File: src/rtl/pipelined_tree_accumulator_if.sv
// Beat-in / result-out handshake bundle for the pipelined tree accumulator.
// The slave modport is the accumulator's view; master is the producer/consumer side.
interface pipelined_tree_accumulator_if #(
    parameter int P             = 8,
    parameter int INPUTS_AMOUNT = 8,
    parameter int OUT_W         = 32
);
    logic signed [P-1:0]     in_data_i [INPUTS_AMOUNT];
    logic                    in_last_i;
    logic                    in_valid_i;
    logic                    in_ready_o;
    logic signed [OUT_W-1:0] out_data_o;
    logic                    out_valid_o;
    logic                    out_ready_i;

    modport master (
        output in_data_i, in_last_i, in_valid_i, out_ready_i,
        input  in_ready_o, out_data_o, out_valid_o
    );

    modport slave (
        input  in_data_i, in_last_i, in_valid_i, out_ready_i,
        output in_ready_o, out_data_o, out_valid_o
    );
endinterface

File: src/rtl/pipelined_tree_accumulator.sv
// Registered binary adder tree over signed lanes, followed by a group accumulator
// that emits its running sum on the last-flagged beat. One global enable stalls everything.
module pipelined_tree_accumulator #(
    parameter int P             = 8,
    parameter int INPUTS_AMOUNT = 8,
    parameter int OUT_W         = 32
) (
    input  logic clk_i,
    input  logic rst_ni,
    pipelined_tree_accumulator_if.slave bus
);
    localparam int LEVELS = (INPUTS_AMOUNT > 1) ? $clog2(INPUTS_AMOUNT) : 0;
    localparam int NP     = 1 << LEVELS;

    logic en;
    assign en             = !bus.out_valid_o || bus.out_ready_i;
    assign bus.in_ready_o = en;

    // Lanes beyond INPUTS_AMOUNT are tied to zero so the tree is always a full power of two.
    logic signed [P-1:0] lane [NP];
    for (genvar i = 0; i < NP; i++) begin : g_pad
        if (i < INPUTS_AMOUNT) begin : g_real
            assign lane[i] = bus.in_data_i[i];
        end else begin : g_zero
            assign lane[i] = '0;
        end
    end

    for (genvar k = 0; k <= LEVELS; k++) begin : g_lvl
        localparam int W = P + k;
        localparam int M = NP >> k;

        logic signed [W-1:0] sum_q [M];
        logic                vld_q;
        logic                last_q;

        if (k == 0) begin : g_in
            always_ff @(posedge clk_i or negedge rst_ni) begin
                if (!rst_ni) begin
                    vld_q  <= 1'b0;
                    last_q <= 1'b0;
                    for (int j = 0; j < M; j++) sum_q[j] <= '0;
                end else if (en) begin
                    vld_q  <= bus.in_valid_i;
                    last_q <= bus.in_last_i;
                    for (int j = 0; j < M; j++) sum_q[j] <= lane[j];
                end
            end
        end else begin : g_add
            // Each operand is sign-extended by one bit so the pair sum cannot overflow.
            always_ff @(posedge clk_i or negedge rst_ni) begin
                if (!rst_ni) begin
                    vld_q  <= 1'b0;
                    last_q <= 1'b0;
                    for (int j = 0; j < M; j++) sum_q[j] <= '0;
                end else if (en) begin
                    vld_q  <= g_lvl[k-1].vld_q;
                    last_q <= g_lvl[k-1].last_q;
                    for (int j = 0; j < M; j++) begin
                        sum_q[j] <= {g_lvl[k-1].sum_q[2*j][W-2],   g_lvl[k-1].sum_q[2*j]}
                                  + {g_lvl[k-1].sum_q[2*j+1][W-2], g_lvl[k-1].sum_q[2*j+1]};
                    end
                end
            end
        end
    end

    logic signed [OUT_W-1:0] tree_sum;
    logic signed [OUT_W-1:0] acc_q;
    logic signed [OUT_W-1:0] acc_plus;

    assign tree_sum = OUT_W'(g_lvl[LEVELS].sum_q[0]);
    assign acc_plus = acc_q + tree_sum;

    // en high means the output slot is free or being drained this cycle, so it may be reloaded or cleared.
    always_ff @(posedge clk_i or negedge rst_ni) begin
        if (!rst_ni) begin
            acc_q           <= '0;
            bus.out_data_o  <= '0;
            bus.out_valid_o <= 1'b0;
        end else if (en) begin
            if (g_lvl[LEVELS].vld_q) begin
                if (g_lvl[LEVELS].last_q) begin
                    bus.out_data_o  <= acc_plus;
                    bus.out_valid_o <= 1'b1;
                    acc_q           <= '0;
                end else begin
                    acc_q           <= acc_plus;
                    bus.out_valid_o <= 1'b0;
                end
            end else begin
                bus.out_valid_o <= 1'b0;
            end
        end
    end
endmodule
File: src/flat_wrapper.sv
// flat-port wrapper written by rule: the top's interface ports become plain ports
module pipelined_tree_accumulator_flat 
#(
    parameter int P             = 8,
    parameter int INPUTS_AMOUNT = 8,
    parameter int OUT_W         = 32
)
  (clk_i, rst_ni, bus_in_data_i, bus_in_last_i, bus_in_valid_i, bus_out_ready_i, bus_in_ready_o, bus_out_data_o, bus_out_valid_o);
  pipelined_tree_accumulator_if #(.P(P), .INPUTS_AMOUNT(INPUTS_AMOUNT), .OUT_W(OUT_W)) bus_i ();
  input  logic clk_i;
  input  logic rst_ni;
  input wire logic [$bits(bus_i.in_data_i)-1:0] bus_in_data_i;
  input wire logic [$bits(bus_i.in_last_i)-1:0] bus_in_last_i;
  input wire logic [$bits(bus_i.in_valid_i)-1:0] bus_in_valid_i;
  input wire logic [$bits(bus_i.out_ready_i)-1:0] bus_out_ready_i;
  output wire logic [$bits(bus_i.in_ready_o)-1:0] bus_in_ready_o;
  output wire logic [$bits(bus_i.out_data_o)-1:0] bus_out_data_o;
  output wire logic [$bits(bus_i.out_valid_o)-1:0] bus_out_valid_o;
  assign bus_i.in_data_i = {>>{bus_in_data_i}};
  assign bus_i.in_last_i = bus_in_last_i;
  assign bus_i.in_valid_i = bus_in_valid_i;
  assign bus_i.out_ready_i = bus_out_ready_i;
  assign bus_in_ready_o = bus_i.in_ready_o;
  assign bus_out_data_o = bus_i.out_data_o;
  assign bus_out_valid_o = bus_i.out_valid_o;
  pipelined_tree_accumulator #(.P(P), .INPUTS_AMOUNT(INPUTS_AMOUNT), .OUT_W(OUT_W)) u_core (.clk_i(clk_i), .rst_ni(rst_ni), .bus(bus_i));
endmodule
File: config.mk
export PLATFORM = asap7
export DESIGN_NAME = pipelined_tree_accumulator_flat
export DESIGN_NICKNAME = d
export VERILOG_FILES = /design/src/rtl/pipelined_tree_accumulator_if.sv /design/src/rtl/pipelined_tree_accumulator.sv /design/src/flat_wrapper.sv
export SDC_FILE = /design/constraint.sdc
export NUM_CORES = 1
export LEC_CHECK = 0
export ABC_CLOCK_PERIOD_IN_PS = 440
export BUFFER_PORTS_ARGS = -buffer_cell BUFx3_ASAP7_75t_R
export CAP_MARGIN = 20
export CELL_PAD_IN_SITES_DETAIL_PLACEMENT = 0
export CELL_PAD_IN_SITES_GLOBAL_PLACEMENT = 2
export CORE_MARGIN = 1.2
export CORE_UTILIZATION = 42
export CORNER = BC
export CTS_CLUSTER_DIAMETER = 50
export CTS_CLUSTER_SIZE = 10
export DETAILED_ROUTE_END_ITERATION = 10
export GPL_TIMING_DRIVEN = 1
export PLACE_DENSITY = 0.82
export SLEW_MARGIN = 20
export SYNTH_ARGS = -nofsm -noshare
export SYNTH_HDL_FRONTEND = slang
export SYNTH_SLANG_ARGS = --single-unit
File: constraint.sdc
# times in ps, capacitances in fF
create_clock -name clk_i -period 440 [get_ports clk_i]
set_clock_uncertainty 20 [all_clocks]
set_input_delay 44 -clock clk_i [delete_from_list [all_inputs] [get_ports clk_i]]
set_output_delay 44 -clock clk_i [all_outputs]
set_load 2 [all_outputs]
File: asap7_excerpts/config.mk
# From asap7/config.mk (excerpt)
# The design's config.mk overrides what is set with ?=.
export DONT_USE_CELLS          = *x1p*_ASAP7* *xp*_ASAP7*
export DONT_USE_CELLS          += SDF* ICG*
export IO_PLACER_H             ?= M4
export IO_PLACER_V             ?= M5
export PLACE_DENSITY ?= 0.60
export MIN_ROUTING_LAYER       ?= M2
export MIN_CLK_ROUTING_LAYER   ?= M4
export MAX_ROUTING_LAYER       ?= M7
File: asap7_excerpts/tech.lef
# From asap7/lef/asap7_tech_1x_201209.lef (excerpt)
LAYER M1
  TYPE ROUTING ;
  DIRECTION VERTICAL ;
  PITCH 0.036 ;
  WIDTH 0.018 ;
END M1
LAYER M2
  TYPE ROUTING ;
  DIRECTION HORIZONTAL ;
  WIDTH 0.018 ;
  PITCH 0.045 0.036 ;
END M2
LAYER M3
  TYPE ROUTING ;
  DIRECTION VERTICAL ;
  PITCH 0.036 ;
  WIDTH 0.018 ;
END M3
LAYER M4
  TYPE ROUTING ;
  DIRECTION HORIZONTAL ;
  PITCH 0.048 ;
  WIDTH 0.024 ;
END M4
LAYER M5
  TYPE ROUTING ;
  DIRECTION VERTICAL ;
  PITCH 0.048 ;
  WIDTH 0.024 ;
END M5
LAYER M6
  TYPE ROUTING ;
  DIRECTION HORIZONTAL ;
  PITCH 0.064 ;
  WIDTH 0.032 ;
END M6
LAYER M7
  TYPE ROUTING ;
  DIRECTION VERTICAL ;
  PITCH 0.064 ;
  WIDTH 0.032 ;
  TYPE ROUTING ;
  DIRECTION VERTICAL ;
END M7
# From asap7/lef/asap7sc7p5t_28_R_1x_220121a.lef (excerpt)
SITE asap7sc7p5t
  CLASS CORE ;
  SIZE 0.054 BY 0.270 ;
END asap7sc7p5t
File: asap7_excerpts/setRC.tcl
# From asap7/setRC.tcl (excerpt)
# Resistance in kohm and capacitance in fF, per um of wire. Final timing uses extracted values instead.
set_layer_rc -layer M2 -resistance 4.62311E-02 -capacitance 1.84542E-01
set_layer_rc -layer M3 -resistance 3.63251E-02 -capacitance 1.53955E-01
set_layer_rc -layer M4 -resistance 2.03083E-02 -capacitance 1.89434E-01
set_layer_rc -layer M5 -resistance 1.93005E-02 -capacitance 1.71593E-01
set_layer_rc -layer M6 -resistance 1.18619E-02 -capacitance 1.76146E-01
set_layer_rc -layer M7 -resistance 1.25311E-02 -capacitance 1.47030E-01
set_wire_rc -signal -resistance 3.23151E-02 -capacitance 1.73323E-01
set_wire_rc -clock -resistance 5.13971E-02 -capacitance 1.44549E-01
File: asap7_excerpts/cells.lib
/* Excerpt of the cell library that the flow read, with its values unchanged. Cells: for some kinds
   of gate, the type with the most instances after synthesis of the first run. Some cells of the
   worst setup path after layout of the first run are included. Delay tables are given for some arcs
   of that path. Units and nominal conditions, the same in each file, are given once. Everything
   else is left out. */
/* asap7/lib/NLDM/asap7sc7p5t_AO_RVT_FF_nldm_211120.lib.gz */
library (asap7sc7p5t_AO_RVT_FF_nldm_211120) {
  delay_model : table_lookup;
  capacitive_load_unit (1,ff);
  leakage_power_unit : "1pW";
  time_unit : "1ps";
  voltage_unit : "1V";
  input_threshold_pct_fall : 50;
  input_threshold_pct_rise : 50;
  nom_temperature : 0;
  nom_voltage : 0.77;
  output_threshold_pct_fall : 50;
  output_threshold_pct_rise : 50;
  slew_lower_threshold_pct_fall : 10;
  slew_lower_threshold_pct_rise : 10;
  slew_upper_threshold_pct_fall : 90;
  slew_upper_threshold_pct_rise : 90;
  operating_conditions (PVT_0P77V_0C) {
    process : 1;
    temperature : 0;
    voltage : 0.77;
  }
  cell (AO21x1_ASAP7_75t_R) {
    area : 0.08748;
    leakage_power () {
      value : 82.0151;
    }
    pin (Y) {
      direction : output;
      function : "(A1 * A2) + (B)";
      max_capacitance : 46.08;
    }
    pin (A1) {
      direction : input;
      capacitance : 0.620008;
    }
    pin (A2) {
      direction : input;
      capacitance : 0.634173;
    }
    pin (B) {
      direction : input;
      capacitance : 0.634463;
    }
  }
}
/* asap7/lib/NLDM/asap7sc7p5t_INVBUF_RVT_FF_nldm_220122.lib.gz */
library (asap7sc7p5t_INVBUF_RVT_FF_nldm_211120) {
  lu_table_template (delay_template_7x7_x1) {
    variable_1 : input_net_transition;
    variable_2 : total_output_net_capacitance;
  }
  cell (INVx1_ASAP7_75t_R) {
    area : 0.04374;
    leakage_power () {
      value : 32.6162;
    }
    pin (Y) {
      direction : output;
      function : "!A";
      max_capacitance : 46.08;
      timing () {
        related_pin : "A";
        timing_sense : negative_unate;
        timing_type : combinational;
        cell_rise (delay_template_7x7_x1) {
          index_1 ("5, 10, 20, 40, 80, 160, 320");
          index_2 ("0.72, 1.44, 2.88, 5.76, 11.52, 23.04, 46.08");
          values ( \
            "5.14806, 7.10554, 10.9386, 18.4988, 33.611, 63.8098, 124.057", \
            "6.61307, 8.77241, 12.5882, 20.1878, 35.2695, 65.3812, 125.717", \
            "8.68634, 11.5546, 16.0743, 23.6779, 38.7117, 68.7532, 129.057", \
            "11.5826, 15.3862, 21.4407, 30.6086, 45.8807, 76.0423, 136.01", \
            "15.5679, 20.7902, 28.861, 41.2033, 59.6935, 89.9615, 149.886", \
            "21.3729, 28.3053, 39.0587, 55.8996, 80.5968, 117.616, 178.899", \
            "30.1036, 39.2435, 53.6985, 75.924, 109.691, 159.007, 233.942" \
          );
        }
      }
    }
    pin (A) {
      direction : input;
      capacitance : 0.683716;
    }
  }
}
/* asap7/lib/NLDM/asap7sc7p5t_SIMPLE_RVT_FF_nldm_211120.lib.gz */
library (asap7sc7p5t_SIMPLE_RVT_FF_nldm_250407) {
  cell (NOR2x1_ASAP7_75t_R) {
    area : 0.08748;
    cell_leakage_power : 45.8729;
    leakage_power () {
      value : 45.8729;
    }
    pin (Y) {
      direction : output;
      function : "(!A * !B)";
      max_capacitance : 46.08;
    }
    pin (A) {
      direction : input;
      capacitance : 1.08944;
    }
    pin (B) {
      direction : input;
      capacitance : 1.10419;
    }
  }
}
/* asap7/lib/NLDM/asap7sc7p5t_SEQ_RVT_FF_nldm_220123.lib */
library (asap7sc7p5t_SEQ_RVT_FF_nldm_220123) {
  lu_table_template (delay_template_7x7) {
    variable_1 : input_net_transition;
    variable_2 : total_output_net_capacitance;
  }
  cell (DFFASRHQNx1_ASAP7_75t_R) {
    area : 0.37908;
    leakage_power () {
      value : 190.671;
    }
    pin (QN) {
      direction : output;
      function : "IQN";
      max_capacitance : 46.08;
      timing () {
        related_pin : "CLK";
        timing_sense : non_unate;
        timing_type : rising_edge;
        cell_fall (delay_template_7x7) {
          index_1 ("5, 10, 20, 40, 80, 160, 320");
          index_2 ("0.72, 1.44, 2.88, 5.76, 11.52, 23.04, 46.08");
          values ( \
            "36.5224, 40.4407, 46.7566, 56.3899, 71.9257, 99.6584, 153.253", \
            "38.0546, 41.9779, 48.2945, 57.9249, 73.4601, 101.169, 154.744", \
            "40.8568, 44.7739, 51.0991, 60.73, 76.2625, 103.966, 157.508", \
            "45.0069, 48.9207, 55.2367, 64.8754, 80.4174, 108.155, 161.747", \
            "50.5199, 54.4289, 60.7485, 70.3828, 85.9414, 113.695, 167.257", \
            "57.7569, 61.6462, 67.9493, 77.5765, 93.1119, 120.851, 174.49", \
            "66.8251, 70.6945, 76.9778, 86.5942, 102.135, 129.85, 183.41" \
          );
        }
      }
    }
    pin (CLK) {
      direction : input;
      capacitance : 0.503152;
    }
    pin (D) {
      direction : input;
      capacitance : 0.623429;
    }
    pin (RESETN) {
      direction : input;
      capacitance : 0.802909;
    }
    pin (SETN) {
      direction : input;
      capacitance : 1.16446;
    }
    ff (IQN,IQNN) {
      clear : "!SETN";
      clocked_on : "CLK";
      next_state : "!D";
      preset : "!RESETN";
    }
  }
}
=== Word-level counts from Yosys, hierarchy flattened ===
Index checks and enable logic that the tools add are counted.

* Register bits after elaboration: 204
* Logic and storage cells: 41

* Add/subtract/negate cells: 8
* Multiplexer cells: 3
* Reductions and logical operators: 4

{| class="wikitable"
|+ Operators with widths
! operator !! count
|-
| adder 8 x 8 -> 9 bit || 4
|-
| adder 32 x 11 -> 32 bit || 1
|-
| 2-to-1 mux 32 bit || 1
|-
| adder 9 x 9 -> 10 bit || 2
|-
| adder 10 x 10 -> 11 bit || 1
|-
| AND reduction 3 bit || 1
|-
| 2-to-1 mux 1 bit || 2
|-
| AND reduction 2 bit || 1
|-
| zero test 1 bit || 1
|-
| logical OR 1 bit || 1
|}

=== Longest topological paths before layout ===
Gate-level depths: netlist of the first run.

* Depth after elaboration: 3
* Depth in mapped cells: 13

=== Worst setup path before layout of the first run ===
OpenSTA, ideal clock, no wires.

* Path kind: flip-flop to flip-flop
* Start point: register u_core.g_lvl[2].sum_q[0] (netlist bit)
* End point: register u_core.g_lvl[3].sum_q[9] (netlist bit)
* Library setup time: 15.2 ps
* Arrival time: 298.3 ps
* Required time: 404.8 ps
* Setup slack: 106.4 ps
* Cell stages (with the launch flop): 14
* Buffers on the path: 0
* Period minus slack after synthesis: 333.6 ps
* Cells stage by stage: DFFASRHQNx1 -> NOR2x1 -> FAx1 -> MAJx2 -> MAJx2 -> INVx1 -> FAx1 -> MAJx2 -> MAJx2 -> MAJx2 -> MAJx2 -> INVx1 -> FAx1 -> AOI21x1

* Longest elaborated chain between the ends: 1

{| class="wikitable"
|+ RTL lines
! what !! line !! text
|-
| start, declared || pipelined_tree_accumulator.sv:33 || <nowiki>logic signed [W-1:0] sum_q [M];</nowiki>
|-
| start signal, assigned by index || pipelined_tree_accumulator.sv:60 || <nowiki>sum_q[j] <= {g_lvl[k-1].sum_q[2*j][W-2], g_lvl[k-1].sum_q[2*j]}</nowiki>
|-
| adder 10 x 10 -> 11 bit || pipelined_tree_accumulator.sv:61 || <nowiki>+ {g_lvl[k-1].sum_q[2*j+1][W-2], g_lvl[k-1].sum_q[2*j+1]};</nowiki>
|-
| end signal, assigned by index || pipelined_tree_accumulator.sv:60 ||
|-
| end, declared || pipelined_tree_accumulator.sv:33 ||
|}

Every way passes these cells.
A chain may end at the register's enable or synchronous reset.

=== Final worst setup path of the first run ===
* Start point: register u_core.g_lvl[2].sum_q[10] (netlist bit)
* End point: register u_core.g_lvl[3].sum_q[9] (netlist bit)

The elaborated chain is that of the path after synthesis.

=== The excerpt's cells in the synthesized netlist of the first run ===
{| class="wikitable"
|+ Cells by type
! cell !! count !! total area (sq um)
|-
| DFFASRHQNx1 || 204 || 77.332
|-
| AO21x1 || 130 || 11.372
|-
| INVx1 || 110 || 4.811
|-
| NOR2x1 || 90 || 7.873
|-
| types not in the excerpt (41) || 717 || 84.229
|-
| total || 1251 || 185.618
|}

=== Worst setup path after layout of the first run, arc by arc ===
Extracted parasitics: loads include the wires, and delays are computed at the effective capacitance, not at the whole load.

* Path kind: flip-flop to flip-flop
* Launch clock arrival: 74.0 ps

{| class="wikitable"
|+ Arc by arc
! cell !! arc !! edge in and out !! input wire delay (ps) !! input slew (ps) !! load capacitance (fF) !! arc delay (ps)
|-
| DFFASRHQNx1 || CLK->QN || rise->fall || 0.0 || 11.9 || 3.58 || 51.0
|-
| NOR2x1 || A->Y || fall->rise || 0.3 || 31.3 || 1.73 || 14.4
|-
| FAx1 || CI->CON || rise->fall || 0.1 || 19.1 || 2.82 || 23.9
|-
| MAJx2 || C->Y || fall->fall || 0.1 || 36.3 || 1.14 || 25.9
|-
| MAJx2 || C->Y || fall->fall || 0.1 || 8.8 || 1.83 || 21.2
|-
| INVx1 || A->Y || fall->rise || 0.1 || 10.2 || 1.71 || 9.5
|-
| FAx1 || CI->CON || rise->fall || 0.1 || 12.9 || 2.29 || 19.8
|-
| MAJx2 || C->Y || fall->fall || 0.2 || 31.7 || 1.17 || 25.1
|-
| MAJx2 || C->Y || fall->fall || 0.1 || 8.8 || 2.24 || 21.9
|-
| MAJx2 || C->Y || fall->fall || 0.1 || 11.6 || 1.14 || 20.7
|-
| MAJx2 || C->Y || fall->fall || 0.1 || 8.8 || 0.71 || 19.2
|-
| INVx1 || A->Y || fall->rise || 0.1 || 7.6 || 1.72 || 8.6
|-
| FAx1 || CI->SN || rise->fall || 0.1 || 12.6 || 1.29 || 35.6
|-
| AOI21x1 || A1->Y || fall->rise || 0.1 || 30.0 || 0.67 || 10.4
|}

* Arrival time: 382.9 ps
* Required time: 477.8 ps
* Setup slack: 94.9 ps

==> impl_metrics.csv, run 1 <==
group,metric,value,unit
status,outcome,"finished clean",
drt,wl,3.843,mm
clock_tree,path_clk_slew,12,ps
sta,relSlewSlack,0.3325,
die,initial_utilization,0.4261,
clock_tree,cts_tree,"done",
finish,antennaDiodeCount,0,
placed_design,numPortBuffers,102,
power,p_leak,121.7,nW
drt,drc_errors,0,
die,die_x,23.42,um
grt,grt_usage,0.08384,
setup_path,rrSetupSlack,95,ps
yosys,synthFlopType,"DFFASRHQNx1",
min_path,min_path_type,"in -> reg",
clock_tree,cts_buffer_depth,3,
die,die_y,23.42,um
clock_tree,cts_resized,0,
placed_design,hpwl,2.594,mm
yosys,synth_most_common_cell,"DFFASRHQNx1",
clock_tree,h-tree-depth,1,
drt,dr.pass1.iters,4,
yosys,synth_top_area_frac,0.4166,
yosys,yosys.area_share.adder,0.06677,
yosys,synthArstFlopShare,1.000,
drt,routedWlPerCell,1.975,um
grt,overflow,0,
yosys,ys_warn_count,1,
clock_tree,cts_sinks,204,
yosys,ys_ff_latch,204,
yosys,synth-simple-area-share,0.1747,
yosys,ys_top_cells_by_area,"DFFASRHQNx1 42%, XNOR2x2 6.3%, AO21x1 6.1%",
power,vdd_drop_max,5609,uV
drt,via_count,12970,
die,dieArea,548.6,um2
sta,min_period,345.1,ps
grt,grt_pass1_wl,6.190,mm
sta,hold_violations,0,
yosys,yosys.area.top_type,"DFFASRHQNx1",
finish,fin_util,0.5240,
power,power,5.077,mW
finish,drive_gt1_frac,0.4308,
yosys,synth.cell_area,185.6,um2
sta,grt_setup_unrepaired,"false",
yosys,synthXorXnorAreaFrac,0.1041,
setup_path,arrival,383,ps
setup_path,cp.required,478,ps
yosys,synth_comb_area_leader,"compound AO/OA/AOI/OAI gates",
die,fp.coreArea,435.6,um2
setup_path,crit_path_start_kind,"flop",
yosys,synthTopCellsByCount,"204 x DFFASRHQNx1, 130 x AO21x1, 110 x INVx1",
yosys,synth-compound-area-share,0.1814,
finish,fillers,2258,
yosys,synthCells,1251,
finish,final_nets,1887,
clock_tree,insertion_delay,75,ps
run,maxCapViolCount,0,
setup_path,path_max_fanout,3,
yosys,synth_seq_area_share,0.4166,
clock_tree,clock-root-buffer,"BUFx4",
drt,routed_via_density,6.667,
sta,period_share,0.7843,
drt,ant_nets,0,
drt,drtIter0Drc,220,
grt,grt_start_max_net_pins,68,
placed_design,gp_congestion,0.5590,
power,p_per_area,22240,mW/mm2
yosys,synth_cell_types,45,
sta,drv_slew,0,
setup_path,crit_type,"reg -> reg",
sta,max_freq,2898,MHz
die,rows,77,
setup_path,cp-end-kind,"flop",
yosys,syn_area_per_cell,0.1484,um2
grt,grt_pass1_vias,12430,
clock_tree,cts_buffers,24,
finish,area_delta_synth_final,22.97,%
sta,worst_slew_pin_slew,213.6,ps
clock_tree,cts_post_setup_buffers_inserted,0,
die,io_pins,103,
sta,setup_viol,0,
sta,fin_tns_setup,0,ps
## power by group
part / switching [mW] / internal [mW] / total [mW]
logic: 1.33 / 1.76 / 3.09
clock network: 0.243 / 0.238 / 0.480
registers: 0.382 / 1.12 / 1.50
total: 1.96 / 3.12 / 5.08
## final timing paths
check / startpoint / endpoint / cells past startpoint
setup / recovery: u_core.g_lvl[2].sum_q[10]$_DFFE_PN0P_ / u_core.g_lvl[3].sum_q[9]$_DFFE_PN0P_ / 13
hold / removal: bus_in_data_i[40] / u_core.g_lvl[0].sum_q[40]$_DFFE_PN0P_ / 6
setup reg to reg: u_core.g_lvl[2].sum_q[10]$_DFFE_PN0P_ / u_core.g_lvl[3].sum_q[9]$_DFFE_PN0P_ / 13
hold reg to reg: u_core.g_lvl[1].vld_q$_DFFE_PN0P_ / u_core.g_lvl[2].vld_q$_DFFE_PN0P_ / 1
max in group asynchronous: rst_ni / u_core.g_lvl[1].sum_q[13]$_DFFE_PN0P_ / 5
min in group asynchronous: rst_ni / u_core.g_lvl[1].sum_q[7]$_DFFE_PN0P_ / 5
## layer usage
| layer | wire (um) | global-route usage | vias up |
|---|---|---|---|
| M7 | 0 | 0 | - |
| M6 | 0 | 0 | 0 |
| M5 | 119 | 0.01706 | 0 |
| M4 | 218 | 0.01599 | 101 |
| M3 | 2113 | 0.1928 | 473 |
| M2 | 1392 | 0.1778 | 7404 |
| M1 | - | - | 4996 |
## final cells by class
type	instances	area, um2	area share
timing repair buffer	388	30.37	0.1331
tie	204	8.923	0.03909
tap	154	4.491	0.01967
clock buffer	24	3.980	0.01744
inverter	110	4.841	0.02121
sequential	204	77.33	0.3388
clock inverter	2	0.4520	0.001980
multi-input combinational	860	97.86	0.4287
## through the flow
step           cell area, um2  setup slack [ps]  cells  hold slack [ps]
4_1_cts                 228.2             93.60   1945            1.567
3_5_place_dp            204.1             97.54   1650            19.04
2_1_floorplan           194.5             106.4   1454            7.097
6_report                228.3             94.92   1946            7.944
5_1_grt                 228.3             83.51   1946           0.7416
3_3_place_gp            204.1             100.4   1650            18.64
## worst max-delay path, cell delays in order (launching register included)
cell and delay [ps]:
DFFASRHQNx1 51, NOR2x1 14, FAx1 24, MAJx2 26
MAJx2 21, INVx1 9, FAx1 20, MAJx2 25
MAJx2 22, MAJx2 21, MAJx2 19, INVx1 9
FAx1 36, AOI21x1 10
## cell usage in the layout, fill, tap and decap left out, types with 54 or more instances in the layout
cell	instances
TIEHIx1	204
NOR2x1	89
BUFx3	111
INVx1	109
DFFASRHQNx1	204
MAJx2	54
OA21x2	66
NAND2x1	73
BUFx2	270
AND2x2	71
XNOR2x2	73
AO21x1	130
## sequential cells by signal (all words and copies together) (netlist names)
signal / count
u_core.bus.out_valid_o: 1
u_core.bus.out_data_o: 32
u_core.g_lvl.vld_q: 4
u_core.acc_q: 32
u_core.g_lvl.sum_q: 131
u_core.g_lvl.last_q: 4
## cell families after synthesis
kind of cell | count (synthesis)
AOI/OAI and AO/OA | 307
adders and majority gates | 80
and+or+nand+nor | 353
xor gates and xnor gates | 120
other | 1
buffers and inverters | 186
DFF | 204
## timing repair
action	CTS	global route
endpoints found under the hold margin	129	5
hold buffers	269	1
endpoints found under the setup margin	0	0
No activity file was read; power rests on OpenSTA's default activity.
==> inputs of run 2 (changes only) <==
--- a/config.mk
+++ b/config.mk
@@ -5,19 +5,19 @@
 export SDC_FILE = /design/constraint.sdc
 export NUM_CORES = 1
 export LEC_CHECK = 0
-export ABC_CLOCK_PERIOD_IN_PS = 440
+export ABC_CLOCK_PERIOD_IN_PS = 310
 export BUFFER_PORTS_ARGS = -buffer_cell BUFx3_ASAP7_75t_R
 export CAP_MARGIN = 20
 export CELL_PAD_IN_SITES_DETAIL_PLACEMENT = 0
 export CELL_PAD_IN_SITES_GLOBAL_PLACEMENT = 2
 export CORE_MARGIN = 1.2
-export CORE_UTILIZATION = 42
+export CORE_UTILIZATION = 38
 export CORNER = BC
 export CTS_CLUSTER_DIAMETER = 50
 export CTS_CLUSTER_SIZE = 10
 export DETAILED_ROUTE_END_ITERATION = 10
 export GPL_TIMING_DRIVEN = 1
-export PLACE_DENSITY = 0.82
+export PLACE_DENSITY = 0.78
 export SLEW_MARGIN = 20
 export SYNTH_ARGS = -nofsm -noshare
 export SYNTH_HDL_FRONTEND = slang
==> constraint.sdc (replaced) <==
# times in ps, capacitances in fF
create_clock -name clk_i -period 310 [get_ports clk_i]
set_clock_uncertainty 20 [all_clocks]
set_input_delay 31 -clock clk_i [delete_from_list [all_inputs] [get_ports clk_i]]
set_output_delay 31 -clock clk_i [all_outputs]
set_load 2 [all_outputs]
==> impl_metrics.csv, run 2 (synthesized netlist as in run 1, its figures left out) <==
group,metric,value,unit
clock_tree,cts_buffers,24,
clock_tree,cts_sinks,204,
sta,period_share,1.046,
grt,overflow,0,
placed_design,hpwl,2.715,mm
grt,grt_pass1_vias,13150,
sta,grt_setup_unrepaired,"true",
sta,setup_viol,2,
grt,grt_usage,0.08158,
placed_design,numPortBuffers,102,
setup_path,cp-end-kind,"flop",
finish,fin_area,244.4,um2
die,die_x,24.50,um
finish,mostFrequentLayoutCells,"338 x BUFx2, 204 x DFFASRHQNx1, 204 x TIEHIx1",
drt,wl,4.001,mm
clock_tree,cts_buffer_depth,3,
grt,grt_start_max_net_pins,84,
power,p_per_area,32550,mW/mm2
placed_design,pre_cts_ws,-15.63,ps
sta,fin_tns_setup,-14.81,ps
setup_path,crit_path_start_kind,"flop",
sta,setup_slack,-14.23,ps
power,p_leak,136.3,nW
drt,drtIter0Drc,230,
run,maxCapViolCount,0,
finish,largestRegisters,"u_core.g_lvl.sum_q: 131 flops, u_core.acc_q: 32 flops, u_core.bus.out_data_o: 32 flops",
power,power,7.953,mW
sta,relSlewSlack,0.5807,
drt,dr.pass1.iters,4,
clock_tree,h-tree-depth,1,
die,dieArea,600.3,um2
setup_path,reg2reg_depth,13,
die,fp.coreArea,481.8,um2
die,rows,81,
status,outcome,"finished, violations left",
sta,worst_slew_pin_slew,134.2,ps
drt,routed_via_density,6.444,
setup_path,path_max_fanout,2,
sta,max_freq,3084,MHz
finish,area_delta_synth_final,31.65,%
status,violations,"setup timing",
placed_design,placed_area,210.0,um2
die,io_pins,103,
die,die_y,24.50,um
clock_tree,cts_tree,"done",
sta,hold_slack,3.766,ps
setup_path,arrival,357,ps
grt,grt_pass1_wl,6.452,mm
clock_tree,path_clk_slew,9,ps
sta,drv_slew,0,
finish,final_nets,2031,
drt,ant_nets,0,
min_path,min_path_type,"in -> async",
drt,drc_errors,0,
clock_tree,insertion_delay,74,ps
sta,min_period,324.2,ps
finish,antennaDiodeCount,0,
setup_path,cp.required,343,ps
drt,via_count,13520,
finish,top_register,"u_core.g_lvl.sum_q",
clock_tree,clock-root-buffer,"BUFx8",
finish,largest_reg_flops,131,
drt,routedWlPerCell,1.907,um
power,vdd_drop_max,12850,uV
sta,hold_violations,0,
finish,final_common_cell,"BUFx2",
finish,drive_gt1_frac,0.4778,
placed_design,gp_congestion,0.5668,
setup_path,crit_type,"reg -> reg",
die,initial_utilization,0.3852,
-- run 2: cell count changes in the layout (fill, tap and decap cells not counted), moves of 2 or more --
cell,previous run,this run
INVx2,0,6
BUFx3,111,182
AO21x2,1,3
BUFx16f,0,21
BUFx6f,6,10
BUFx2,270,338
BUFx4,4,1
INVx1,109,103
BUFx8,21,3
AO21x1,130,128
-- run 2: repair_timing --
action                                 in CTS  in global routing
hold buffers                              337                  1
pin swaps                                  16                 35
endpoints found under the hold margin     237                  2
gates resized for setup                     7                  4
setup endpoints to repair                   9                 15
setup buffers                              10                  8
-- run 2: worst paths after layout --
path / endpoint / slack [ps] / from
min in group clk_i: u_core.g_lvl[0].sum_q[1]$_DFFE_PN0P_ / 9 / bus_in_data_i[1]
setup reg to reg: u_core.g_lvl[3].sum_q[9]$_DFFE_PN0P_ / -14 / u_core.g_lvl[2].sum_q[10]$_DFFE_PN0P_
hold / removal: u_core.g_lvl[3].sum_q[5]$_DFFE_PN0P_ / 4 / rst_ni
hold reg to reg: u_core.g_lvl[1].last_q$_DFFE_PN0P_ / 19 / u_core.g_lvl[0].last_q$_DFFE_PN0P_
max in group asynchronous: u_core.acc_q[29]$_DFFE_PN0P_ / 191 / rst_ni
setup / recovery: u_core.g_lvl[3].sum_q[9]$_DFFE_PN0P_ / -14 / u_core.g_lvl[2].sum_q[10]$_DFFE_PN0P_
-- run 2: cell type report --
| cell class | instances | area (um2) |
|---|---|---|
| Tie cell | 204 | 8.923 |
| Timing Repair Buffer | 532 | 42.56 |
| Inverter | 110 | 4.957 |
| Sequential cell | 204 | 77.33 |
| Clock buffer | 24 | 7.261 |
| Fill cell | 2481 | 237.5 |
| Multi-Input combinational cell | 860 | 97.95 |
| Clock inverter | 2 | 0.6561 |
| Tap cell | 162 | 4.724 |
-- run 2: critical path: stages (launching register included) --
cell and delay [ps]:
DFFASRHQNx1 43, NOR2x1 13, FAx1 18, MAJx2 24, MAJx2 22, INVx2 7
FAx1 17, MAJx2 24, MAJx2 21, MAJx2 21, MAJx2 21, INVx2 7
FAx1 33, AOI21x1 12
-- run 2: routing by layer --
metal | wire [um] | vias up | share of wire | global-route usage
M7 | 0 | - | 0 | 0
M4 | 205 | 102 | 0.051 | 0.01533
M1 | - | 5282 | - | -
M2 | 1457 | 7673 | 0.36 | 0.1712
M5 | 120 | 0 | 0.030 | 0.01527
M6 | 0 | 0 | 0 | 0
M3 | 2217 | 463 | 0.55 | 0.1906
-- run 2: per-stage QoR --
| stage | cells | util |
|---|---|---|
| after CTS | 2089 | 0.5053 |
| after global routing | 2098 | 0.5071 |
| after detailed placement | 1716 | 0.4359 |
| after floorplan | 1454 | - |
| after global placement | 1716 | 0.4359 |
| final | 2098 | 0.5071 |
-- run 2: power breakdown --
group / switching, mW / leakage, nW / internal [mW]
Combinational: 2.05 / 105 / 2.74
Sequential: 0.462 / 23.8 / 1.59
Clock: 0.432 / 7.72 / 0.681
